===== src/rtl/fetch_unit_pkg.sv =====
// Shared definitions for the instruction fetch stage and the control FSM:
// read-protocol sub-stages, reset fetch address and opcode byte values.
package fetch_unit_pkg;

  typedef enum logic [1:0] {
    SUB_SET_ADDR = 2'd0,
    SUB_WAIT     = 2'd1,
    SUB_CAPTURE  = 2'd2
  } sub_e;

  localparam logic [15:0] DEFAULT_RESET_PC = 16'h1000;

  // Two-byte instructions (immediate / zero-page / relative)
  localparam logic [7:0] OP_LDA_IMM = 8'hA9;
  localparam logic [7:0] OP_LDA_ZP  = 8'hA5;
  localparam logic [7:0] OP_STA_ZP  = 8'h85;
  localparam logic [7:0] OP_ADC_IMM = 8'h69;
  localparam logic [7:0] OP_SBC_IMM = 8'hE9;
  localparam logic [7:0] OP_AND_IMM = 8'h29;
  localparam logic [7:0] OP_ORA_IMM = 8'h09;
  localparam logic [7:0] OP_EOR_IMM = 8'h49;
  localparam logic [7:0] OP_INC_ZP  = 8'hE6;
  localparam logic [7:0] OP_BEQ     = 8'hF0;
  localparam logic [7:0] OP_BNE     = 8'hD0;

  // Three-byte instructions (absolute)
  localparam logic [7:0] OP_LDA_ABS = 8'hAD;
  localparam logic [7:0] OP_STA_ABS = 8'h8D;
  localparam logic [7:0] OP_JMP_ABS = 8'h4C;

  // One-byte instructions (implied / accumulator)
  localparam logic [7:0] OP_INX     = 8'hE8;
  localparam logic [7:0] OP_ASL_A   = 8'h0A;
  localparam logic [7:0] OP_LSR_A   = 8'h4A;
  localparam logic [7:0] OP_ROL_A   = 8'h2A;
  localparam logic [7:0] OP_ROR_A   = 8'h6A;

endpackage


===== src/rtl/fetch_unit_instr_length.sv =====
// Opcode to instruction length lookup, shared by fetch and decode so the
// two can never disagree on instruction boundaries.
module instr_length
  import fetch_unit_pkg::*;
(
  input  logic [7:0] opcode,
  output logic [1:0] size
);

  // Length table; anything not listed is a single-byte instruction
  always_comb begin
    size = 2'd1;
    case (opcode)
      OP_LDA_IMM, OP_LDA_ZP, OP_STA_ZP, OP_ADC_IMM, OP_SBC_IMM,
      OP_AND_IMM, OP_ORA_IMM, OP_EOR_IMM, OP_INC_ZP, OP_BEQ,
      OP_BNE:                               size = 2'd2;
      OP_LDA_ABS, OP_STA_ABS, OP_JMP_ABS:   size = 2'd3;
      default:                              size = 2'd1;
    endcase
  end

endmodule


===== src/rtl/fetch_unit.sv =====
// Instruction fetch stage: walks fetch_pc through the shared RAM with the
// three-cycle SET_ADDR/WAIT/CAPTURE read, assembles opcode plus operands and
// holds the finished instruction until the consumer takes it.
module fetch_unit
  import fetch_unit_pkg::*;
#(
  parameter logic [15:0] RESET_PC = DEFAULT_RESET_PC
) (
  input  logic        clk,
  input  logic        reset,
  output logic [15:0] ram_address,
  output logic        r_ram,
  input  logic [7:0]  ram_data_out,
  output logic        instr_valid,
  input  logic        instr_ready,
  output logic [7:0]  opcode,
  output logic [7:0]  operand_lo,
  output logic [7:0]  operand_hi,
  output logic [1:0]  instr_size,
  output logic [15:0] instr_pc,
  input  logic        redirect,
  input  logic [15:0] redirect_pc
);

  sub_e        sub_q, sub_d;
  logic [15:0] fetch_pc_q, fetch_pc_d;
  logic [1:0]  byte_idx_q, byte_idx_d;
  logic        hold_q, hold_d;
  logic [7:0]  opcode_q, opcode_d;
  logic [7:0]  operand_lo_q, operand_lo_d;
  logic [7:0]  operand_hi_q, operand_hi_d;
  logic [1:0]  instr_size_q, instr_size_d;
  logic [15:0] instr_pc_q, instr_pc_d;

  logic [1:0]  len_size;
  logic [1:0]  cur_size;

  instr_length u_instr_length (
    .opcode (ram_data_out),
    .size   (len_size)
  );

  // Next-state: redirect overrides hold and any in-flight byte fetch
  always_comb begin
    sub_d        = sub_q;
    fetch_pc_d   = fetch_pc_q;
    byte_idx_d   = byte_idx_q;
    hold_d       = hold_q;
    opcode_d     = opcode_q;
    operand_lo_d = operand_lo_q;
    operand_hi_d = operand_hi_q;
    instr_size_d = instr_size_q;
    instr_pc_d   = instr_pc_q;
    // On the opcode byte the length comes straight from the table, since
    // instr_size_q is only updated at the end of this cycle.
    cur_size     = (byte_idx_q == 2'd0) ? len_size : instr_size_q;

    if (redirect) begin
      fetch_pc_d = redirect_pc;
      byte_idx_d = '0;
      sub_d      = SUB_SET_ADDR;
      hold_d     = 1'b0;
    end else if (hold_q) begin
      if (instr_ready) begin
        hold_d     = 1'b0;
        byte_idx_d = '0;
        sub_d      = SUB_SET_ADDR;
      end
    end else begin
      case (sub_q)
        SUB_SET_ADDR: sub_d = SUB_WAIT;
        SUB_WAIT:     sub_d = SUB_CAPTURE;
        SUB_CAPTURE: begin
          fetch_pc_d = fetch_pc_q + 16'd1;
          sub_d      = SUB_SET_ADDR;
          case (byte_idx_q)
            2'd0: begin
              opcode_d     = ram_data_out;
              instr_pc_d   = fetch_pc_q;
              instr_size_d = len_size;
              operand_lo_d = '0;
              operand_hi_d = '0;
            end
            2'd1:    operand_lo_d = ram_data_out;
            default: operand_hi_d = ram_data_out;
          endcase
          if (byte_idx_q + 2'd1 == cur_size) begin
            hold_d = 1'b1;
          end else begin
            byte_idx_d = byte_idx_q + 2'd1;
          end
        end
        default: sub_d = SUB_SET_ADDR;
      endcase
    end
  end

  // State and payload registers with synchronous reset
  always_ff @(posedge clk) begin
    if (reset) begin
      sub_q        <= SUB_SET_ADDR;
      fetch_pc_q   <= RESET_PC;
      byte_idx_q   <= '0;
      hold_q       <= 1'b0;
      opcode_q     <= '0;
      operand_lo_q <= '0;
      operand_hi_q <= '0;
      instr_size_q <= '0;
      instr_pc_q   <= '0;
    end else begin
      sub_q        <= sub_d;
      fetch_pc_q   <= fetch_pc_d;
      byte_idx_q   <= byte_idx_d;
      hold_q       <= hold_d;
      opcode_q     <= opcode_d;
      operand_lo_q <= operand_lo_d;
      operand_hi_q <= operand_hi_d;
      instr_size_q <= instr_size_d;
      instr_pc_q   <= instr_pc_d;
    end
  end

  // RAM read request only during address/wait phases of an active fetch
  always_comb begin
    r_ram       = !reset && !hold_q && (sub_q != SUB_CAPTURE);
    ram_address = r_ram ? fetch_pc_q : '0;
    instr_valid = hold_q;
    opcode      = opcode_q;
    operand_lo  = operand_lo_q;
    operand_hi  = operand_hi_q;
    instr_size  = instr_size_q;
    instr_pc    = instr_pc_q;
  end

endmodule


===== config.mk =====
export PLATFORM = asap7
export DESIGN_NAME = fetch_unit
export DESIGN_NICKNAME = d
export VERILOG_FILES = /design/src/rtl/fetch_unit_pkg.sv /design/src/rtl/fetch_unit_instr_length.sv /design/src/rtl/fetch_unit.sv
export SDC_FILE = /design/constraint.sdc
export NUM_CORES = 1
export LEC_CHECK = 0
export ABC_AREA = 1
export BUFFER_PORTS_ARGS = -buffer_cell BUFx2_ASAP7_75t_R
export CAP_MARGIN = 20
export CORE_MARGIN = 1
export CORE_UTILIZATION = 49
export CORNER = TC
export CTS_CLUSTER_DIAMETER = 15
export DETAILED_ROUTE_END_ITERATION = 12
export HOLD_SLACK_MARGIN = 6.0
export PLACE_DENSITY_LB_ADDON = 0.05
export SLEW_MARGIN = 20
export SYNTH_ARGS = -nofsm -noshare
export SYNTH_HDL_FRONTEND = slang
export SYNTH_SLANG_ARGS = --single-unit

===== constraint.sdc =====
# times in ps, capacitances in fF
create_clock -name clk -period 720 [get_ports clk]
set_input_delay 0 -clock clk [delete_from_list [all_inputs] [get_ports clk]]
set_output_delay 0 -clock clk [all_outputs]
set_load 5 [all_outputs]

* After elaboration in Yosys (flattened, before gate mapping)
Index checks and enable logic that the tools add are counted.
Storage, ports and cells: bits in registers 63
Cells by class: add/sub/neg operators 2, eq/ne operators 22, multiplexer cells 18, bitwise operators 3, reduce and logical (&&, ||, !) cells 18
Operators with widths (count):
- 8-bit equality test (second input constant) | 9
- 16-bit 2-to-1 mux | 4
- 8-bit one-hot mux with 2 select lines | 2
- 8-bit by 7-bit equality test with 1-bit output (second input constant) | 3
- 16-bit by 1-bit adder with 16-bit output (second input constant) | 1
- 2-bit 2-to-1 mux | 6
- 4-bit AND reduction | 3
- 11-bit OR reduction | 1
- 8-bit by 4-bit equality test with 1-bit output (second input constant) | 1
- 8-bit by 6-bit equality test with 1-bit output (second input constant) | 1
- 2-bit != test (second input constant) | 4
- 2-bit one-hot mux with 2 select lines | 2
- 3-bit AND reduction | 2
- 2-bit nonzero test | 3
- 2-bit by 1-bit equality test with 1-bit output (second input constant) | 2
- 2-bit zero test | 2
- 1-bit 2-to-1 mux | 4
- 1-bit NOT | 3
- 3-bit OR reduction | 1
- 2-bit by 1-bit adder with 2-bit output (second input constant) | 1
- 2-bit equality test | 1
- 2-bit equality test (second input constant) | 1
- 1-bit logical AND | 2
- 1-bit zero test | 2
- 2 further kinds | 2

* Logic depth before layout (Yosys ltp)
Gate-level depths: netlist of the first run.
depth in word-level cells 8, gate-level depth with buffers 13, depth with buffers taken out 12

* Modules after synthesis
From an unflattened synthesis of the first run, not the netlist that was laid out.
Second synthesis, totals: cells, all modules 439, area total of the unflattened synthesis 53.363 sq um
Modules (own cells, without submodules):
- fetch_unit | instances 1, cells each 400, area each 49.149 sq um, sequential area each 18.371 sq um
- instr_length | instances 1, cells each 39, area each 4.214 sq um, sequential area each 0.000 sq um

* Worst setup path before layout of the first run
No wires, ideal clock.
path type register -> register, from reg fetch_pc_q[0], to reg fetch_pc_q[12], arrival 257.0 ps, setup slack 443.0 ps, stages on the path, launching flop included 9, buffers on the path 0, clock period less this slack 277.0 ps, cells stage by stage DFFHQNx1 -> NOR2x2 -> AND4x2 -> NAND3x2 -> NOR2x2 -> AND3x4 -> NAND2x1 -> XOR2x2 -> AO21x1
Between the ends: word-level cells in the longest chain between the ends 4
Ends and longest elaborated chain:
- from (decl) | RTL line fetch_unit.sv:26 | logic [15:0] fetch_pc_q, fetch_pc_d;
- from (signal assigned) | RTL line fetch_unit.sv:112 | fetch_pc_q <= fetch_pc_d;
- 16-bit by 1-bit adder with 16-bit output | RTL line fetch_unit.sv:74 | fetch_pc_d = fetch_pc_q + 16'd1;
- 16-bit 2-to-1 mux | RTL line fetch_unit.sv:70 | case (sub_q)
- 16-bit 2-to-1 mux | RTL line fetch_unit.sv:63 | end else if (hold_q) begin
- 16-bit 2-to-1 mux | RTL line fetch_unit.sv:58 | if (redirect) begin
No other way between the ends. The select of a mux whose other input is x is not followed. A chain may end at the register's enable or synchronous reset.

* Worst setup path after layout of the first run
from reg sub_q[1], to reg instr_pc_q[9], in the netlist instr_pc[9]
Between the ends: word-level cells in the longest chain between the ends 2
Ends and longest elaborated chain:
- from (decl) | RTL line fetch_unit.sv:25 | sub_e sub_q, sub_d;
- from (signal assigned) | RTL line fetch_unit.sv:111 | sub_q <= sub_d;
- 2-bit equality test | RTL line fetch_unit.sv:70
- 4-bit AND reduction (no line)
- to (signal assigned) | RTL line fetch_unit.sv:119 | instr_pc_q <= instr_pc_d;
- to (decl) | RTL line fetch_unit.sv:33 | logic [15:0] instr_pc_q, instr_pc_d;
No other way between the ends.

==> impl_metrics.py, run 1 <==
metrics = {
    "final_layout": {
        "fin_util_pct": 63.9,
        "antenna_cells": 0,
        "final_cell_mix": "BUFx2, INVx1, DFFHQNx1, NAND2x1, NOR2x1",
        "area_delta_synth_final_pct": 26.2,
        "drive_above_1_share_pct": 45.3,
        "finalNetCount": 614,
        "fillers": 612,
        "layout_commonest_cell": "BUFx2",
        "layout.cells.non_filler": 664,
        "final_area_um2": 65.5,
    },
    "clock_tree": {
        "clk_path_buf_depth": 2,
        "cts-root-buf": "BUFx2",
        "clk_pin_slew_ps": 32,
        "htreeDepth": 3,
        "postCtsHoldBufs": 76,
        "clk_latency_ps": 63,
        "clkSinkCount": 63,
        "cts_setup_buffers": 0,
        "cts_tree": "done",
        "cts_resized": 0,
        "cts_buffers": 9,
    },
    "sta": {
        "finalCritPeriodShare_pct": 55.3,
        "relSlewSlack_pct": 37.7,
        "timing.final.crit_period_ps": 398,
        "fin_hold_ws_ps": 9.11,
        "worstMarginPinSlew_ps": 199,
        "postLayoutSetupSlackWorst_ps": 322,
        "drv_slew": 0,
        "setup_violations": 0,
        "rsz0062_at_grt": "no",
        "fmax_mhz": 2510,
        "fin_setup_tns_ps": 0,
        "finalHoldViolCount": 0,
        "skew_ps": 6.87,
    },
    "logic_synthesis": {
        "synth_top_area_share_pct": 35.4,
        "syn_nets": 460,
        "syn_avg_cell_area_um2": 0.120,
        "syn-cell-area_um2": 51.9,
        "synth_top_area_cell": "DFFHQNx1",
        "synth-seq-cells": 63,
        "synth_warnings": 1,
        "synth-seq-area-share_pct": 35.4,
        "synth_cell_types": 35,
        "synth_area_leaders": "DFFHQNx1, NAND2x1, INVx1, OA211x2, NOR2x1",
        "syn_inst": 432,
    },
    "floorplan": {
        "rows": 37,
        "die_h_um": 12.3,
        "die_w_um": 12.3,
        "start_util_pct": 50.6,
        "die_area_um2": 151,
        "core-area_um2": 102,
        "ios": 88,
    },
    "pwr": {
        "powerDensity_nw_per_um2": 3370,
        "total_power_uw": 221,
        "ir_drop_uv": 1280,
        "p_leak_nw": 60.9,
    },
    "drt": {
        "drt-vias-per-instance": 6.24,
        "drt_iter0_drc": 75,
        "vias": 4146,
        "drt_first_pass_iters": 3,
        "detail-route-antenna-nets": 0,
        "drc": 0,
        "wl_um": 1110,
        "wl_per_cell_um": 1.67,
    },
    "worst_setup_path": {
        "crit_path_start_kind": "flop",
        "critPathMaxStageDelay_ps": 66,
        "crit_required_ps": 770,
        "slowest_stage": "AND3x1",
        "cp.arrival_ps": 448,
        "path_cells": "INVx1 -> AND3x1 -> AND2x4 -> NAND2x1 -> BUFx3 -> NAND2x1 -> OA211x2",
        "cp-end-kind": "flop",
        "crit_fanout": 36,
        "critPathKind": "reg2reg",
        "crit_top_cell": "NAND2x1",
    },
    "placement": {
        "post_dp_cell_area_um2": 58.2,
        "gp_congestion": 0.510,
        "dp_slack_ps": 332,
        "dp_hpwl_um": 768,
        "placed_cells": 570,
        "io_buffers": 87,
    },
    "global_routing": {
        "grt_overflow": 0,
        "grt_pass1_wl_um": 1830,
        "grt_pass1_vias": 3980,
        "grt_max_degree": 49,
        "gr-usage-all-layers_pct": 9.23,
    },
    "min_path": {
        "hp-class": "in2reg",
    },
    "status": {
        "status": "completed",
    },
    "flow_run": {
        "cap_violations": 0,
    },
}
==> cells by family after synthesis <==
logic type      count (synthesis)  share of synthesized area [%]
compound gates                113                           25.3
xor+xnor                        4                           1.26
buf+inv                       113                           12.2
flops                          63                           35.4
simple gates                  139                           25.8
==> per-layer routing <==
metal	vias up	global-route usage, %	wire, µm	part of all wire, %
M4	63	2.74	93	8.4
M5	0	3.11	44	4.0
M7	-	0	0	0
M2	2154	22.1	469	42
M6	0	0	0	0
M1	1694	-	-	-
M3	235	17.3	503	45
==> cells in the mapped netlist <==
master,number
INVx1,83
DFFHQNx1,63
NAND2x1,46
NOR2x1,35
AND2x2,27
OA211x2,27
AOI21x1,22
BUFx2,15
AO21x1,14
OAI21x1,12
AO22x1,9
AO32x1,9
AND3x1,8
AOI22x1,8
OA21x2,8
OR3x1,7
NOR2x2,6
BUFx3,4
BUFx6f,4
INVx2,4
XOR2x2,3
AND3x4,2
AO221x1,2
NAND2x2,2
NAND3x1,2
AND2x4,1
AND4x2,1
AO21x2,1
AOI221x1,1
BUFx12f,1
BUFx4f,1
INVx3,1
NAND3x2,1
NOR3x1,1
XOR2x1,1
==> critical path, delay by kind of cell (launching register included) <==
family,cells,cell delay [ps]
AOI/OAI and AO/OA,1,30
and+or+nand+nor,4,189
buffers and inverters,2,85
DFF,1,61
==> path summary, 6_finish.rpt <==
path / depth (start not counted) / from / endpoint / slack (ps)
max: 7 / sub_q[1] / instr_pc[9] / 322
min: 4 / ram_data_out[3] / operand_lo[3] / 9
max reg2reg: 7 / sub_q[1] / instr_pc[9] / 322
min reg2reg: 1 / instr_size[1] / instr_size[1] / 69
==> layout make-up <==
type	count	area, µm²	area share [%]
repair buffers	168	12.3	18.7
inverters	88	3.94	6.01
clock inverters	1	0.0729	0.111
flip-flops and latches	63	18.4	28.0
multi-input cells	256	27.2	41.5
clock buffers	14	1.50	2.29
well taps	74	2.16	3.29
==> power by group <==
part           switching (mW)  internal, mW  total (mW)  leakage (nW)
Clock                  0.0372        0.0354      0.0726          1.88
Combinational          0.0220        0.0176      0.0396          45.1
Sequential            0.00277         0.106       0.109          13.9
Total                  0.0619         0.159       0.221          60.9
==> sequential cells by signal (all words and copies together) (netlist names) <==
register,count
fetch_pc_q,16
sub_q,2
instr_valid,1
instr_pc,16
opcode,8
operand_lo,8
instr_size,2
byte_idx_q,2
operand_hi,8
No activity file was read; power rests on OpenSTA's default activity.
==> inputs of run 2 (changes only) <==
==> constraint.sdc (replaced) <==
# times in ps, capacitances in fF
create_clock -name clk -period 395 [get_ports clk]
set_input_delay 0 -clock clk [delete_from_list [all_inputs] [get_ports clk]]
set_output_delay 0 -clock clk [all_outputs]
set_load 5 [all_outputs]
==> run 2 against run 1 <==
  * Setup slack got worse by 280 ps
  * Final cell count increased by 2.0%
  * Via count increased by 0.77%
  * Global-route usage increased by 0.097 points
  * Sequential power increased by 82%
  * Sequential share of layout area decreased by 0.38 points
  * Non-clock buffer count increased by 12
  * Utilization increased by 0.87 points
  * First-iteration DRC count decreased by 8.0%
  * Combinational power increased by 87%
  * Worst hold slack improved by 2.6 ps
  * Sequential cell count unchanged
  * Critical endpoint is now fetch_pc_q[6]
  * Highest routed layer unchanged
==> impl_metrics.py, run 2 (synthesis results as in run 1) <==
metrics = {
    "worst_setup_path": {
        "reg2reg_from": "sub_q[1]",
        "r2r_cells": 8,
        "cp.arrival_ps": 408,
        "path_cells": "INVx1 -> AND3x1 -> NOR2x1 -> INVx1 -> AO221x1 -> BUFx2 -> AND3x1 -> BUFx2",
        "crit_fanout": 12,
        "crit_end": "fetch_pc_q[6]",
        "cp-end-kind": "flop",
        "cp-startpoint": "sub_q[1]",
        "reg2reg_setup_slack_ps": 40,
        "path_buf_inv": 4,
        "worstReg2RegEnd": "fetch_pc_q[6]",
        "crit_path_start_kind": "flop",
        "path_depth": 8,
        "critPathMaxStageDelay_ps": 82,
        "crit_required_ps": 449,
        "critPathKind": "reg2reg",
        "crit_family": "simple AND/OR/NAND/NOR gates",
        "slowest_stage": "NOR2x1",
    },
    "clock_tree": {
        "clk_pin_slew_ps": 32,
        "cts_tree": "done",
        "htreeDepth": 3,
        "clk_path_buf_depth": 2,
        "cts_setup_buffers": 0,
        "clkSinkCount": 63,
        "clk_latency_ps": 65,
        "cts-root-buf": "BUFx2",
        "cts_buffers": 9,
        "cts_resized": 0,
    },
    "global_routing": {
        "grt_pass1_vias": 3970,
        "grt_pass1_wl_um": 1830,
        "gr-usage-all-layers_pct": 9.32,
        "grt_max_degree": 49,
        "grt_overflow": 0,
    },
    "placement": {
        "io_buffers": 87,
        "dp_hpwl_um": 760,
        "gp_congestion": 0.512,
        "post_dp_cell_area_um2": 58.3,
    },
    "final_layout": {
        "drive_above_1_share_pct": 46.4,
        "final_cell_mix": "BUFx2, INVx1, DFFHQNx1, NAND2x1, NOR2x1",
        "fillers": 587,
        "ff_latch_area_um2": 18.4,
        "antenna_cells": 0,
        "multi_input_area_um2": 27.2,
        "final_area_um2": 66.4,
        "finalNetCount": 626,
        "area_delta_synth_final_pct": 27.9,
        "layout_commonest_cell": "BUFx2",
    },
    "drt": {
        "drt-vias-per-instance": 6.17,
        "m4WireLength_um": 117,
        "drt_first_pass_iters": 4,
        "drc": 0,
        "detail-route-antenna-nets": 0,
        "drt-m2-wl_um": 460,
        "wl_per_cell_um": 1.64,
        "wl_um": 1110,
        "route.m3.wl_um": 480,
        "vias": 4178,
        "drt_iter0_drc": 69,
    },
    "pwr": {
        "powerDensity_nw_per_um2": 6050,
        "p_leak_nw": 62.0,
        "ir_drop_uv": 2580,
    },
    "sta": {
        "finalCritPeriodShare_pct": 89.8,
        "relSlewSlack_pct": 39.6,
        "skew_ps": 5.64,
        "setup_violations": 0,
        "fin_setup_tns_ps": 0,
        "worstMarginPinSlew_ps": 193,
        "fmax_mhz": 2820,
        "timing.final.crit_period_ps": 355,
        "drv_slew": 0,
        "rsz0062_at_grt": "no",
        "finalHoldViolCount": 0,
    },
    "floorplan": {
        "die_w_um": 12.3,
        "core-area_um2": 102,
        "rows": 37,
        "ios": 88,
        "die_area_um2": 151,
        "start_util_pct": 50.6,
        "die_h_um": 12.3,
    },
    "status": {
        "status": "completed",
    },
    "min_path": {
        "hp-class": "in2reg",
        "holdCritStartpoint": "reset",
    },
    "flow_run": {
        "cap_violations": 0,
    },
}
run 2: layer usage:
metal  up-vias  global-route usage [%]  part of all wire, %
M1        1720                       -                    -
M2        2167                    22.3                   41
M3         226                    16.8                   43
M4          65                    3.32                   11
M5           0                    3.49                  4.9
M6           0                       0                    0
M7           -                       0                    0
run 2: power by group:
group	internal [mW]	switching [mW]	total [mW]
Combinational	0.0334	0.0406	0.0740
Sequential	0.193	0.00504	0.198
Clock	0.0585	0.0716	0.130
run 2: tightest hold or removal path: cells and delay by family:
family	cells	cell delay, ps
buffers and inverters	3	50
and+or+nand+nor	2	44
run 2: worst min-delay path by stage:
| stage | to | cells past startpoint |
|---|---|---|
| after detailed placement | fetch_pc_q[15] | 3 |
| final | sub_q[1] | 5 |
| after floorplan | fetch_pc_q[11] | 2 |
| after global routing | opcode[7] | 4 |
| after CTS | fetch_pc_q[2] | 5 |
| after global placement | fetch_pc_q[10] | 3 |
run 2: timing repair:
action / in CTS / in global routing
endpoints found under the setup margin: 0 / 0
hold buffers: 85 / 4
endpoints found under the hold margin: 46 / 4
run 2: layout make-up:
cell class	instances	share of cell area, %
inverters	88	5.93
repair buffers	180	19.9
flip-flops and latches	63	27.7
clock buffers	12	1.91
multi-input cells	256	40.9
clock inverters	4	0.439
well taps	74	3.25
run 2: through the flow:
stage               total power [mW]  std cells  hold slack [ps]  setup slack, ps  utilization, %
detailed placement             0.265        572             27.7             68.5            56.9
finish                         0.402        677             11.7             40.2            64.8
global route                   0.413        677             6.81             29.2            64.8
global placement               0.264        572             27.3             76.3            56.9
floorplan                      0.254        432             8.48              118               -
CTS                            0.402        673             6.75             43.4            64.5
==> inputs of run 3 (changes only) <==
--- a/config.mk
+++ b/config.mk
@@ -8,11 +8,12 @@
 export ABC_AREA = 1
 export BUFFER_PORTS_ARGS = -buffer_cell BUFx2_ASAP7_75t_R
 export CAP_MARGIN = 20
-export CORE_MARGIN = 1
+export CORE_MARGIN = 2
 export CORE_UTILIZATION = 49
 export CORNER = TC
 export CTS_CLUSTER_DIAMETER = 15
 export DETAILED_ROUTE_END_ITERATION = 12
+export GPL_TIMING_DRIVEN = 0
 export HOLD_SLACK_MARGIN = 6.0
 export PLACE_DENSITY_LB_ADDON = 0.05
 export SLEW_MARGIN = 20
==> run 3 against run 2 <==
  * Critical endpoint is now ram_address[14]
  * First-iteration DRC count decreased by 49%
  * Maximum frequency is 11% higher
  * Utilization rose by 2.9 points
  * Critical path type is now reg2out
  * Final area up 4.0%
  * Sequential cell count stayed put
  * Die area grew 35%
  * Critical path depth fell by 2
  * Clock power up 47%
  * Total power increased by 16%
==> impl_metrics.py, run 3 (synthesis results as in run 1) <==
metrics = {
    "final_layout": {
        "final_cell_mix": "BUFx2, INVx1, DFFHQNx1, NAND2x1, NOR2x1",
        "fin_util_pct": 67.7,
        "drive_above_1_share_pct": 47.9,
        "layout.cells.non_filler": 694,
        "finalNetCount": 643,
        "antenna_cells": 0,
        "final_area_um2": 69.0,
        "layout_commonest_cell": "BUFx2",
        "fillers": 605,
        "area_delta_synth_final_pct": 33.0,
    },
    "placement": {
        "io_buffers": 80,
        "gp_congestion": 0.559,
        "dp_slack_ps": 101,
        "dp_hpwl_um": 950,
        "placed_cells": 586,
        "post_dp_cell_area_um2": 59.9,
    },
    "clock_tree": {
        "cts_setup_buffers": 0,
        "clk_path_buf_depth": 2,
        "clk_pin_slew_ps": 35,
        "cts-root-buf": "BUFx2",
        "clk_latency_ps": 65,
        "clkSinkCount": 63,
        "htreeDepth": 3,
        "cts_tree": "done",
        "cts_buffers": 9,
    },
    "sta": {
        "finalHoldViolCount": 0,
        "fin_setup_tns_ps": 0,
        "fin_hold_ws_ps": 11.7,
        "rsz0062_at_grt": "no",
        "skew_ps": 5.56,
        "setup_violations": 0,
        "finalCritPeriodShare_pct": 81.2,
        "drv_slew": 0,
        "relSlewSlack_pct": 77.5,
        "worstMarginPinSlew_ps": 71.9,
        "timing.final.crit_period_ps": 321,
        "postLayoutSetupSlackWorst_ps": 74.4,
        "fmax_mhz": 3120,
    },
    "floorplan": {
        "rows": 37,
        "core-area_um2": 102,
        "start_util_pct": 50.9,
        "die_w_um": 14.3,
        "die_area_um2": 204,
        "ios": 88,
        "die_h_um": 14.3,
    },
    "global_routing": {
        "grt_max_degree": 12,
        "grt_overflow": 0,
        "grt_pass1_wl_um": 2080,
        "gr-usage-all-layers_pct": 7.83,
        "grt_pass1_vias": 4114,
    },
    "drt": {
        "route.m3.wl_um": 622,
        "drt_first_pass_iters": 3,
        "vias": 4343,
        "m4WireLength_um": 124,
        "wl_um": 1330,
        "drt_iter0_drc": 35,
        "wl_per_cell_um": 1.91,
        "drc": 0,
        "drt-vias-per-instance": 6.26,
        "detail-route-antenna-nets": 0,
        "drt-m2-wl_um": 523,
    },
    "pwr": {
        "seq_power_share_pct": 42.3,
        "ir_drop_uv": 2810,
        "p_leak_nw": 66.3,
        "p_int_uw": 345,
        "powerDensity_nw_per_um2": 6760,
        "clkPwrFrac_pct": 40.9,
        "combPwrFrac_pct": 16.8,
        "switching_share_pct": 26.0,
        "total_power_uw": 467,
        "netSwitchingPower_uw": 122,
    },
    "worst_setup_path": {
        "critPathKind": "reg2out",
        "cp-end-kind": "output pin",
        "cp.arrival_ps": 321,
        "crit_required_ps": 395,
        "crit_fanout": 10,
        "crit_path_start_kind": "flop",
    },
    "status": {
        "status": "completed",
    },
    "flow_run": {
        "cap_violations": 0,
    },
    "min_path": {
        "hp-class": "in2reg",
    },
}
run 3: routing by layer:
metal	track usage, %	vias to the layer above	share of wire [%]
M7	0	-	0
M5	3.33	0	4.4
M4	2.44	66	9.3
M1	-	1753	-
M3	15.0	244	47
M2	17.3	2280	39
M6	0	0	0
run 3: worst paths after layout:
path / start / endpoint / slack (ps) / cells after the start
min: ram_data_out[3] / instr_size[1] / 12 / 5
min reg2reg: instr_size[1] / instr_size[1] / 68 / 1
max: instr_valid / ram_address[14] / 74 / 6
max reg2reg: fetch_pc_q[3] / fetch_pc_q[15] / 89 / 9
run 3: worst max-delay path, cell delays in order (launching register included):
cell and delay [ps]:
DFFHQNx1 76, NAND2x1 23, AO21x1 18, BUFx2 35
BUFx2 51, NOR2x1 19, BUFx2 30
run 3: power groups by stage:
| stage | clock network (mW) | registers [mW] | logic, mW |
|---|---|---|---|
| 6_report | 0.191 | 0.198 | 0.0784 |
| 5_1_grt | 0.199 | 0.198 | 0.0820 |
| 4_1_cts | 0.192 | 0.198 | 0.0774 |
| 3_5_place_dp | 0 | 0.206 | 0.0628 |
| 3_3_place_gp | 0 | 0.206 | 0.0622 |
| 2_1_floorplan | 0 | 0.206 | 0.0487 |
run 3: area by class of cell:
| type | instances | area (µm²) | share of cell area (%) |
|---|---|---|---|
| repair buffers | 172 | 12.5 | 18.2 |
| plain buffers | 25 | 2.41 | 3.49 |
| well taps | 74 | 2.16 | 3.13 |
| clock inverters | 1 | 0.0729 | 0.106 |
| flip-flops and latches | 63 | 18.4 | 26.6 |
| inverters | 88 | 3.94 | 5.70 |
| clock buffers | 15 | 2.36 | 3.42 |
| multi-input cells | 256 | 27.2 | 39.4 |
run 3: timing repair:
item | 4_1_cts | 5_1_grt
endpoints found under the hold margin | 46 | 8
resized for setup | 0 | 0
hold buffers | 86 | 6
